$ cat config.mk
export PLATFORM = asap7
export DESIGN_NAME = sipo_deserializer
export DESIGN_NICKNAME = d
export VERILOG_FILES = /design/src/rtl/sipo_deserializer.sv
export SDC_FILE = /design/constraint.sdc
export NUM_CORES = 1
export LEC_CHECK = 0
export BUFFER_PORTS_ARGS = -buffer_cell BUFx2_ASAP7_75t_R
export CORE_MARGIN = 1
export CORE_UTILIZATION = 50
export CORNER = WC
export CTS_CLUSTER_DIAMETER = 5
export DETAILED_ROUTE_END_ITERATION = 10
export GPL_ROUTABILITY_DRIVEN = 0
export GPL_TIMING_DRIVEN = 0
export MAX_ROUTING_LAYER = M5
export PLACE_DENSITY = 0.75
export SETUP_SLACK_MARGIN = 15.0
export SLEW_MARGIN = 20
export SYNTH_ARGS = -nofsm -noshare
export SYNTH_HDL_FRONTEND = slang
export SYNTH_SLANG_ARGS = --single-unit
$ cat constraint.sdc
# times in ps, capacitances in fF
create_clock -name clk -period 541 [get_ports clk]
set_input_delay 27.05 -clock clk [delete_from_list [all_inputs] [get_ports clk]]
set_output_delay 27.05 -clock clk [all_outputs]
set_load 0.5 [all_outputs]
$ cat src/rtl/sipo_deserializer.sv
// Serial-in/parallel-out receiver for the 4-bit MSB-first PISO link, with a valid/ready output and a sticky overrun flag.
// Optional even-parity frame bit is enabled by defining SIPO_PARITY_EN.
module sipo_deserializer #(
   parameter  int WIDTH = 4,
   localparam int CNT_W = $clog2(WIDTH + 1)
) (
   input  logic             clk,
   input  logic             reset_n,
   input  logic             serial_in,
   input  logic             bit_valid,
   input  logic             sync,
   output logic [WIDTH-1:0] data_out,
   output logic             data_valid,
   input  logic             data_ready,
   output logic             overrun,
   input  logic             ovr_clr,
   output logic             parity_err
);

`ifdef SIPO_PARITY_EN
   localparam int FRAME = WIDTH + 1;

   function automatic logic even_parity_err(input logic [WIDTH-1:0] d, input logic p);
      even_parity_err = (^d) ^ p;
   endfunction
`else
   localparam int FRAME = WIDTH;
`endif

   logic [WIDTH-1:0] shift_r;
   logic [CNT_W-1:0] count_r;
   logic [WIDTH-1:0] data_out_r;
   logic             data_valid_r;
   logic             overrun_r;

   logic [CNT_W-1:0] count_base_s;
   logic [WIDTH-1:0] shift_next_s;
   logic [WIDTH-1:0] word_s;
   logic             last_bit_s;
   logic             load_s;
   logic             drop_s;
   logic             xfer_s;

   // Frame position, next shift value and output load/drop decisions.
   always_comb begin
      count_base_s = count_r;
      if (sync) begin
         count_base_s = {CNT_W{1'b0}};
      end else begin
         count_base_s = count_r;
      end
      last_bit_s = bit_valid && (count_base_s == CNT_W'(FRAME - 1));
`ifdef SIPO_PARITY_EN
      // The trailing parity bit never enters the data word.
      word_s = shift_r;
      if (last_bit_s) begin
         shift_next_s = shift_r;
      end else begin
         shift_next_s = {shift_r[WIDTH-2:0], serial_in};
      end
`else
      word_s       = {shift_r[WIDTH-2:0], serial_in};
      shift_next_s = {shift_r[WIDTH-2:0], serial_in};
`endif
      xfer_s = data_valid_r && data_ready;
      load_s = last_bit_s && (!data_valid_r || data_ready);
      drop_s = last_bit_s && data_valid_r && !data_ready;
   end

   // Serial capture: shift register and bit counter.
   always_ff @(posedge clk or negedge reset_n) begin
      if (!reset_n) begin
         shift_r <= {WIDTH{1'b0}};
         count_r <= {CNT_W{1'b0}};
      end else if (bit_valid) begin
         shift_r <= shift_next_s;
         if (last_bit_s) begin
            count_r <= {CNT_W{1'b0}};
         end else begin
            count_r <= count_base_s + CNT_W'(1);
         end
      end else begin
         shift_r <= shift_r;
         count_r <= count_r;
      end
   end

   // Output word register and valid flag.
   always_ff @(posedge clk or negedge reset_n) begin
      if (!reset_n) begin
         data_out_r   <= {WIDTH{1'b0}};
         data_valid_r <= 1'b0;
      end else if (load_s) begin
         data_out_r   <= word_s;
         data_valid_r <= 1'b1;
      end else if (xfer_s) begin
         data_valid_r <= 1'b0;
      end else begin
         data_valid_r <= data_valid_r;
      end
   end

   // Sticky overrun; a new drop beats a simultaneous clear.
   always_ff @(posedge clk or negedge reset_n) begin
      if (!reset_n) begin
         overrun_r <= 1'b0;
      end else if (drop_s) begin
         overrun_r <= 1'b1;
      end else if (ovr_clr) begin
         overrun_r <= 1'b0;
      end else begin
         overrun_r <= overrun_r;
      end
   end

`ifdef SIPO_PARITY_EN
   logic parity_err_r;

   // Parity result is loaded together with the word it belongs to.
   always_ff @(posedge clk or negedge reset_n) begin
      if (!reset_n) begin
         parity_err_r <= 1'b0;
      end else if (load_s) begin
         parity_err_r <= even_parity_err(word_s, serial_in);
      end else begin
         parity_err_r <= parity_err_r;
      end
   end

   assign parity_err = parity_err_r;
`else
   assign parity_err = 1'b0;
`endif

   assign data_out   = data_out_r;
   assign data_valid = data_valid_r;
   assign overrun    = overrun_r;

endmodule

==> results of run 1 <==
per-stage QoR:
| stage | cells | instance area [µm²] | power [mW] | util |
|---|---|---|---|---|
| global route | 115 | 10.9 | 0.0601 | 0.732 |
| floorplan | 66 | 8.56 | 0.0407 | - |
| CTS | 115 | 10.9 | 0.0577 | 0.732 |
| global placement | 105 | 10.2 | 0.0464 | 0.683 |
| detailed placement | 105 | 10.2 | 0.0469 | 0.683 |
| finish | 115 | 10.9 | 0.0573 | 0.732 |
per-layer routing:
| metal | global-route usage | wire (µm) | vias to the layer above |
|---|---|---|---|
| M7 | - | 0 | - |
| M6 | - | 0 | 0 |
| M5 | 0.0434 | 9 | 0 |
| M4 | 0.0157 | 11 | 11 |
| M3 | 0.0941 | 59 | 27 |
| M2 | 0.0972 | 44 | 281 |
| M1 | - | - | 220 |
sequential cells by signal (all words and copies together) (netlist names):
| signal | flops |
|---|---|
| shift_r | 3 |
| data_out | 4 |
| data_valid | 1 |
| count_r | 3 |
| overrun | 1 |
power groups by stage:
| stage | Sequential, mW | Combinational, mW | Clock [mW] |
|---|---|---|---|
| floorplan | 0.0285 | 0.0122 | 0 |
| global placement | 0.0288 | 0.0176 | 0 |
| detailed placement | 0.0289 | 0.0180 | 0 |
| CTS | 0.0284 | 0.0188 | 0.0105 |
| global route | 0.0287 | 0.0198 | 0.0116 |
| finish | 0.0284 | 0.0185 | 0.0105 |
synth_stat cells:
| library cell | n | area, µm² |
|---|---|---|
| DFFASRHQNx1 | 12 | 4.55 |
| INVx1 | 12 | 0.525 |
| OA21x2 | 5 | 0.510 |
| AND3x1 | 3 | 0.262 |
| AOI21x1 | 3 | 0.350 |
| NAND2x1 | 3 | 0.262 |
| NOR2x1 | 3 | 0.262 |
| AO21x1 | 2 | 0.175 |
| BUFx2 | 2 | 0.146 |
| AND4x2 | 1 | 0.117 |
| AO21x2 | 1 | 0.102 |
| BUFx6f | 1 | 0.146 |
| NAND2x2 | 1 | 0.146 |
| OA211x2 | 1 | 0.117 |
| OAI22x1 | 1 | 0.146 |
| OR2x2 | 1 | 0.0875 |
| OR3x1 | 1 | 0.0875 |
| TIEHIx1 | 1 | 0.0437 |
| TIELOx1 | 1 | 0.0437 |
cells by family (layout without fill, tap and decap cells):
logic type | count (synthesis) | in the layout | share of synthesized area
buffers and inverters | 15 | 36 | 0.101
AOI/OAI and AO/OA | 13 | 13 | 0.173
and+or+nand+nor | 13 | 13 | 0.152
DFF | 12 | 12 | 0.563
other | 2 | 13 | 0.0108
cell type report:
class                   count  area (µm²)
flip-flops and latches     12        4.55
fillers                    81        3.99
multi-input cells          26        2.62
repair buffers             18        1.31
well taps                  28       0.816
tie cells                  13       0.569
inverters                  12       0.525
plain buffers               3       0.292
clock buffers               3       0.219
critical path: stages, from the launching register on:
cell and delay [ps]:
DFFASRHQNx1 112, NOR2x1 28, AND4x2 75, AO21x1 37, OA21x2 31
path summary, 6_finish.rpt:
check / endpoint / from / slack [ps]
setup / recovery: data_out[2] / count_r[1] / 231
hold / removal: data_out[1] / reset_n / 11
setup reg to reg: data_out[2] / count_r[1] / 231
hold reg to reg: data_out[1] / data_out[1] / 84
max in group asynchronous: overrun / reset_n / 502
min in group clk: count_r[1] / sync / 11
timing repair:
item	in CTS	in global routing
hold endpoints to repair	15	0
hold buffers	7	0
setup buffers	0	0
==> results by group, run 1 <==
Run status
  • Status: completed

Pwr
  • Leak pwr: 94.8 nW
  • Switch share: 0.301
  • Clock power frac: 0.182
  • Logic gate share of total power: 0.323
  • Switch Pwr: 0.0173 mW
  • P per Cell Area: 5260 mW/mm²
  • Int Pwr: 0.0400 mW
  • Sequential Power Share: 0.494
  • Max IR drop VDD: 1150 µV

Placed design
  • Post-DP HPWL: 101 µm
  • Pre-CTS setup slack: 234 ps
  • # port buffers: 11

Clocking
  • Num CTS Buffers: 3
  • Clk slew on worst S/H paths: 31 ps
  • Worst skew pair latency: 60 ps
  • CTS resizes: 0
  • TritonCTS clock tree: built
  • # clock sinks: 12
  • CTS root buf: BUFx2
  • Deepest clock path buffer count: 2
  • H-tree levels: 1

Yosys
  • Register area share after synthesis: 0.563
  • Synth Register Bits: 12
  • Synthesized area per cell: 0.147 µm²
  • Synth cell types: 19
  • Syn Std Cell Area: 8.08 µm²
  • Count of yosys warnings during synthesis: 1
  • Post-Synthesis Cells: 55

Worst setup path
  • Crit path arrival time: 341 ps
  • Crit start category: flip-flop
  • Critical path required time: 573 ps
  • Kind of critical path: flip-flop to flip-flop
  • Worst setup EP type: flip-flop
  • R2r worst-path depth: 4
  • CP Max Fanout: 6

STA
  • Tmin final: 310 ps
  • Clk_skew: 4.61 ps
  • Post-route setup TNS: 0 ps
  • Final setup vio count: 0
  • Slew HR: 0.755
  • Final worst setup slack: 231 ps
  • Hold_ws: 10.8 ps
  • Fin crit share: 0.572
  • Pins over their slew limit: 0
  • Fmax: 3.23 GHz
  • Slew @ Worst Pin: 78.4 ps
  • Fin. Hold Viols: 0
  • RSZ-0062 raised after global routing: no

Min path
  • Hold Crit Class: input port to async pin

Drt
  • Vias post-DR: 539
  • Vias/cell: 4.69
  • Total length of routed wires: 124 µm
  • TritonRoute pass-1 iters: 2
  • Post-route ant nets: 0
  • 1st-iter DRT viols: 2
  • WL/cell: 1.08 µm
  • DRC viols: 0

Floorplanning
  • # IOs: 14
  • Die X: 6.02 µm
  • Die Area: 36.2 µm²
  • Area of the core: 14.9 µm²
  • Row Count: 14
  • Die Span Y: 6.02 µm
  • Starting Density: 0.542

Final layout
  • Number of diodes: 0
  • Most frequent cells in the layout: 23 x BUFx2, 12 x INVx1, 12 x DFFASRHQNx1, 12 x TIEHIx1, 5 x OA21x2
  • Fin nets: 96
  • Commonest non-fill, non-tap cell in the layout: BUFx2
  • Share of cells above drive strength 1: 0.391
  • Area grow syn2layout: 35.0%

Global routing
  • Total track usage: 0.0658
  • Largest net degree at the start of global routing: 13
  • First-pass GRT wire length: 217 µm
  • Total grt overflow: 0
  • Vias in the first global route: 543

Job
  • Max-Cap Viols: 0
No activity file was read; power rests on OpenSTA's default activity.
==> run 2: changes to the inputs <==
Settings changed: ABC_AREA set to 1.
Clock period 541 ps to 290 ps, I/O delays scaled along.
==> run 2 against run 1 <==
Against the previous run: non-clock buffer count grew 3; clock skew grew 0.52 ps; first-iteration DRC count grew to 4.5 times the previous value; die area grew 2.4%; sequential power grew 48%; design area grew 7.0%; clock power grew to 2.9 times the previous value; fmax grew 18%; synthesized area grew 3.6%; hold slack lost 8.5 ps.
==> results by group, run 2 <==
STA
  • Pins over their slew limit: 0
  • Post-route setup TNS: 0 ps
  • Fin crit share: 0.909
  • Fin. Hold Viols: 0
  • Slew @ Worst Pin: 80.1 ps
  • Final worst setup slack: 26.5 ps
  • Hold_ws: 2.33 ps
  • Fmax: 3.79 GHz
  • Final setup vio count: 0
  • RSZ-0062 raised after global routing: no
  • Tmin final: 264 ps
  • Clk_skew: 5.13 ps
  • Slew HR: 0.750

Drt
  • Vias post-DR: 556
  • Post-route ant nets: 0
  • TritonRoute pass-1 iters: 3
  • 1st-iter DRT viols: 9
  • DRC viols: 0
  • WL/cell: 1.06 µm
  • Total length of routed wires: 126 µm
  • Vias/cell: 4.67

Floorplanning
  • Die X: 6.09 µm
  • # IOs: 14
  • Starting Density: 0.547
  • Die Area: 37.1 µm²
  • Die Span Y: 6.09 µm
  • Area of the core: 15.3 µm²
  • Row Count: 14

Yosys
  • Syn Std Cell Area: 8.37 µm²
  • Synth Register Bits: 12
  • Top_reg_cell synth: DFFASRHQNx1
  • Post-synth top area share: 0.544
  • Synthesized area per cell: 0.155 µm²
  • Post-Synthesis Cells: 54
  • Count of yosys warnings during synthesis: 1
  • Ranking of synthesized cells by area: DFFASRHQNx1 54%, OAI21x1 11%, INVx1 5.2%
  • Register area share after synthesis: 0.544
  • Most frequent cell after synthesis: DFFASRHQNx1
  • Synth cell types: 18
  • Asr flop ratio synth: 1.00
  • Cell taking the most area after synthesis: DFFASRHQNx1
  • Commonest cells in the synthesized netlist: 12 x DFFASRHQNx1, 10 x INVx1, 8 x OAI21x1

Clocking
  • Deepest clock path buffer count: 2
  • Num CTS Buffers: 3
  • Clk slew on worst S/H paths: 36 ps
  • Worst skew pair latency: 61 ps
  • CTS root buf: BUFx2
  • # clock sinks: 12
  • H-tree levels: 1
  • TritonCTS clock tree: built

Final layout
  • Number of diodes: 0
  • Area grow syn2layout: 39.4%
  • Most frequent cells in the layout: 26 x BUFx2, 12 x DFFASRHQNx1, 12 x TIEHIx1
  • Max FFs per register: 4
  • Final non-filler cell total: 119
  • Share of cells above drive strength 1: 0.385
  • Commonest non-fill, non-tap cell in the layout: BUFx2
  • Final Instance Area: 11.7 µm²
  • Fin util: 0.762
  • Fin nets: 99

Global routing
  • First-pass GRT wire length: 220 µm
  • Largest net degree at the start of global routing: 13
  • Total track usage: 0.0635
  • Vias in the first global route: 552
  • Total grt overflow: 0

Worst setup path
  • Worst R2R End: data_out[1]
  • Critical path required time: 319 ps
  • R2r worst-path depth: 4
  • Worst setup EP type: flip-flop
  • FF-to-FF Start: count_r[1]
  • Crit start category: flip-flop
  • CP Max Fanout: 6
  • Crit path arrival time: 292 ps
  • Kind of critical path: flip-flop to flip-flop
  • R2R setup slack: 26 ps

Pwr
  • P per Cell Area: 8690 mW/mm²
  • Max IR drop VDD: 2070 µV
  • Leak pwr: 104 nW
  • Tot Pwr: 0.101 mW

Run status
  • Status: completed

Min path
  • Hold Crit Depth: 4
  • Hold EP: overrun
  • Hold Crit Class: input port to flip-flop
  • Hold_sp: ovr_clr

Placed design
  • Placed insts: 104
  • Pre-CTS setup slack: 15.7 ps
  • # port buffers: 11
  • Placed Area: 10.5 µm²
  • Post-DP HPWL: 93.5 µm

Job
  • Max-Cap Viols: 0
==> run 2: worst max-delay path by stage <==
stage / startpoint / endpoint / slack, ps / depth (start not counted)
2_1_floorplan: count_r[0] / data_out[1] / 31 / 4
3_3_place_gp: count_r[0] / data_out[1] / 17 / 4
3_5_place_dp: count_r[0] / data_out[1] / 16 / 4
4_1_cts: data_valid / data_out[1] / 24 / 4
5_1_grt: count_r[1] / data_out[1] / 19 / 4
6_report: count_r[1] / data_out[1] / 26 / 4
==> run 2: cell families (layout without fill, tap and decap cells) <==
logic type             Yosys count  after routing  share of synthesized area
AOI/OAI and AO/OA               16             16                      0.207
buffers and inverters           13             39                     0.0854
other                            2             13                     0.0105
and+or+nand+nor                 11             11                      0.153
DFF                             12             12                      0.544
==> run 2: layout make-up <==
type	count	area, µm²
buffer	2	0.219
clock buffer	4	0.394
fill	83	3.65
inverter	11	0.496
multi-input combinational	27	3.02
sequential	12	4.55
tap	28	0.816
tie	13	0.569
timing repair buffer	22	1.60
==> run 2: power by group <==
group	internal, mW	switching [mW]	leakage [nW]
clock network	0.0173	0.0129	6.13
registers	0.0387	0.00327	26.0
logic	0.0141	0.0151	72.0
==> run 2: what timing repair did <==
item                                    4_1_cts  5_1_grt
hold endpoints to repair                     20        2
endpoints found under the setup margin        3        1
setup buffers                                 1        1
hold buffers                                  8        1
resized for setup                             0        0
pin swaps                                     0        1
==> run 2: per-layer routing <==
layer	vias to the layer above	wire (µm)	GRT usage
M1	226	-	-
M2	294	46	0.0959
M3	28	60	0.0879
M4	8	14	0.0272
M5	0	5	0.0316
M6	0	0	-
M7	-	0	-
==> run 2: critical path, stage by stage, from the launching register on <==
cell	delay (ps)
DFFASRHQNx1	98
NOR3x1	46
NAND2x2	46
OAI21x1	25
OAI21x1	14
==> run 3: changes to the inputs <==
Settings changed: CORE_MARGIN 1 to 1.2, PLACE_DENSITY 0.75 to 0.81, REMOVE_ABC_BUFFERS set to 1.
==> run 3 against run 2 <==
Against the previous run: via count fell by 1.8%; critical path depth did not move; combinational power barely moved; largest power group unchanged; critical path type unchanged.
==> results by group, run 3 (synthesized netlist as in run 2, its figures left out) <==
Run status
  • Status: completed

Clocking
  • Num CTS Buffers: 3
  • Clk slew on worst S/H paths: 32 ps
  • # clock sinks: 12
  • Deepest clock path buffer count: 2
  • Worst skew pair latency: 59 ps
  • CTS resizes: 0
  • TritonCTS clock tree: built
  • CTS root buf: BUFx2
  • H-tree levels: 1

Final layout
  • Fin nets: 98
  • Final non-filler cell total: 117
  • Area grow syn2layout: 35.7%
  • Final Instance Area: 11.4 µm²
  • Share of cells above drive strength 1: 0.371
  • Commonest non-fill, non-tap cell in the layout: BUFx2
  • Max FFs per register: 4
  • Number of diodes: 0
  • Most frequent cells in the layout: 25 x BUFx2, 12 x DFFASRHQNx1, 12 x TIEHIx1

Drt
  • Vias/cell: 4.67
  • TritonRoute pass-1 iters: 2
  • WL/cell: 1.11 µm
  • Vias post-DR: 546
  • DRC viols: 0
  • 1st-iter DRT viols: 1
  • Total length of routed wires: 130 µm
  • Post-route ant nets: 0

Pwr
  • Switch Pwr: 0.0299 mW
  • Switch share: 0.328
  • Leak pwr: 96.7 nW
  • Clock power frac: 0.218
  • Tot Pwr: 0.0911 mW
  • Int Pwr: 0.0611 mW
  • Sequential Power Share: 0.462
  • Logic gate share of total power: 0.320
  • Max IR drop VDD: 2130 µV
  • P per Cell Area: 8020 mW/mm²

Placed design
  • # port buffers: 12
  • Post-DP HPWL: 95.2 µm
  • Placed insts: 103
  • Placed Area: 10.3 µm²

STA
  • Fin. Hold Viols: 0
  • Clk_skew: 4.22 ps
  • Slew HR: 0.745
  • Slew @ Worst Pin: 81.6 ps
  • Post-route setup TNS: 0 ps
  • Tmin final: 267 ps
  • Final setup vio count: 0
  • Hold_ws: 1.13 ps
  • Fin crit share: 0.920
  • RSZ-0062 raised after global routing: no
  • Fmax: 3.75 GHz
  • Pins over their slew limit: 0

Floorplanning
  • Area of the core: 15.1 µm²
  • Starting Density: 0.554
  • Die Span Y: 6.49 µm
  • Die Area: 42.1 µm²
  • Die X: 6.49 µm
  • # IOs: 14
  • Row Count: 14

Job
  • Max-Cap Viols: 0

Min path
  • Hold Crit Class: input port to async pin

Global routing
  • Largest net degree at the start of global routing: 13
  • Total grt overflow: 0
  • Vias in the first global route: 530
  • Total track usage: 0.0552
  • First-pass GRT wire length: 223 µm

Worst setup path
  • Crit-path cells: NOR3x1 -> NAND2x2 -> OAI21x1 -> OAI21x1
  • Kind of critical path: flip-flop to flip-flop
  • CP top delay family: flip-flops
  • Most frequent CP cell: OAI21x1
  • Crit path buf inv count: 0
  • Worst setup EP type: flip-flop
  • Critical path required time: 317 ps
  • CP Max Fanout: 6
  • Crit start category: flip-flop
  • Slowest cell on the critical path: DFFASRHQNx1
  • R2R setup slack: 23 ps
  • Max incr delay on CP: 99 ps
  • Crit path arrival time: 294 ps
## run 3: final cells by class
| cell class | count | area (µm²) |
|---|---|---|
| multi-input cells | 27 | 3.02 |
| repair buffers | 23 | 1.69 |
| well taps | 28 | 0.816 |
| flip-flops and latches | 12 | 4.55 |
| fillers | 76 | 3.75 |
| inverters | 11 | 0.496 |
| clock buffers | 3 | 0.219 |
| tie cells | 13 | 0.569 |
## run 3: path summary, 6_finish.rpt
check                                start  cells after the start     endpoint
worst min-delay path               reset_n                      3   count_r[0]
worst max register to register  count_r[1]                      4  data_out[1]
worst min register to register  shift_r[2]                      1  data_out[3]
max in group asynchronous          reset_n                      3  data_out[2]
min in group clk                   ovr_clr                      4      overrun
worst max-delay path            count_r[1]                      4  data_out[1]
## run 3: stage by stage
step                setup WS (ps)  utilization
floorplan                    30.9            -
global placement             18.9        0.683
detailed placement           14.3        0.683
CTS                          26.7        0.736
global route                 12.1        0.752
finish                       23.1        0.752
## run 3: power by group through the flow
| stage | Sequential [mW] | Clock [mW] | Combinational (mW) |
|---|---|---|---|
| global route | 0.0425 | 0.0217 | 0.0313 |
| global placement | 0.0428 | 0 | 0.0265 |
| CTS | 0.0422 | 0.0200 | 0.0286 |
| floorplan | 0.0426 | 0 | 0.0179 |
| detailed placement | 0.0431 | 0 | 0.0268 |
| finish | 0.0421 | 0.0199 | 0.0291 |
## run 3: timing repair
item                       4_1_cts  5_1_grt
hold endpoints to repair        17        2
hold buffers                     7        1
pin swaps                        0        2
setup buffers                    1        2
cloned                           0        0
setup endpoints to repair        3        1
## run 3: metal layers
layer,vias up,wire (µm),GRT usage
M7,-,0,-
M2,286,51,0.0942
M4,11,9,0.0190
M3,26,64,0.0751
M6,0,0,-
M1,223,-,-
M5,0,4,0.0215
## run 3: tightest hold or removal path, stage by stage
cell and delay [ps]:
BUFx2 19, BUFx2 23, BUFx2 51
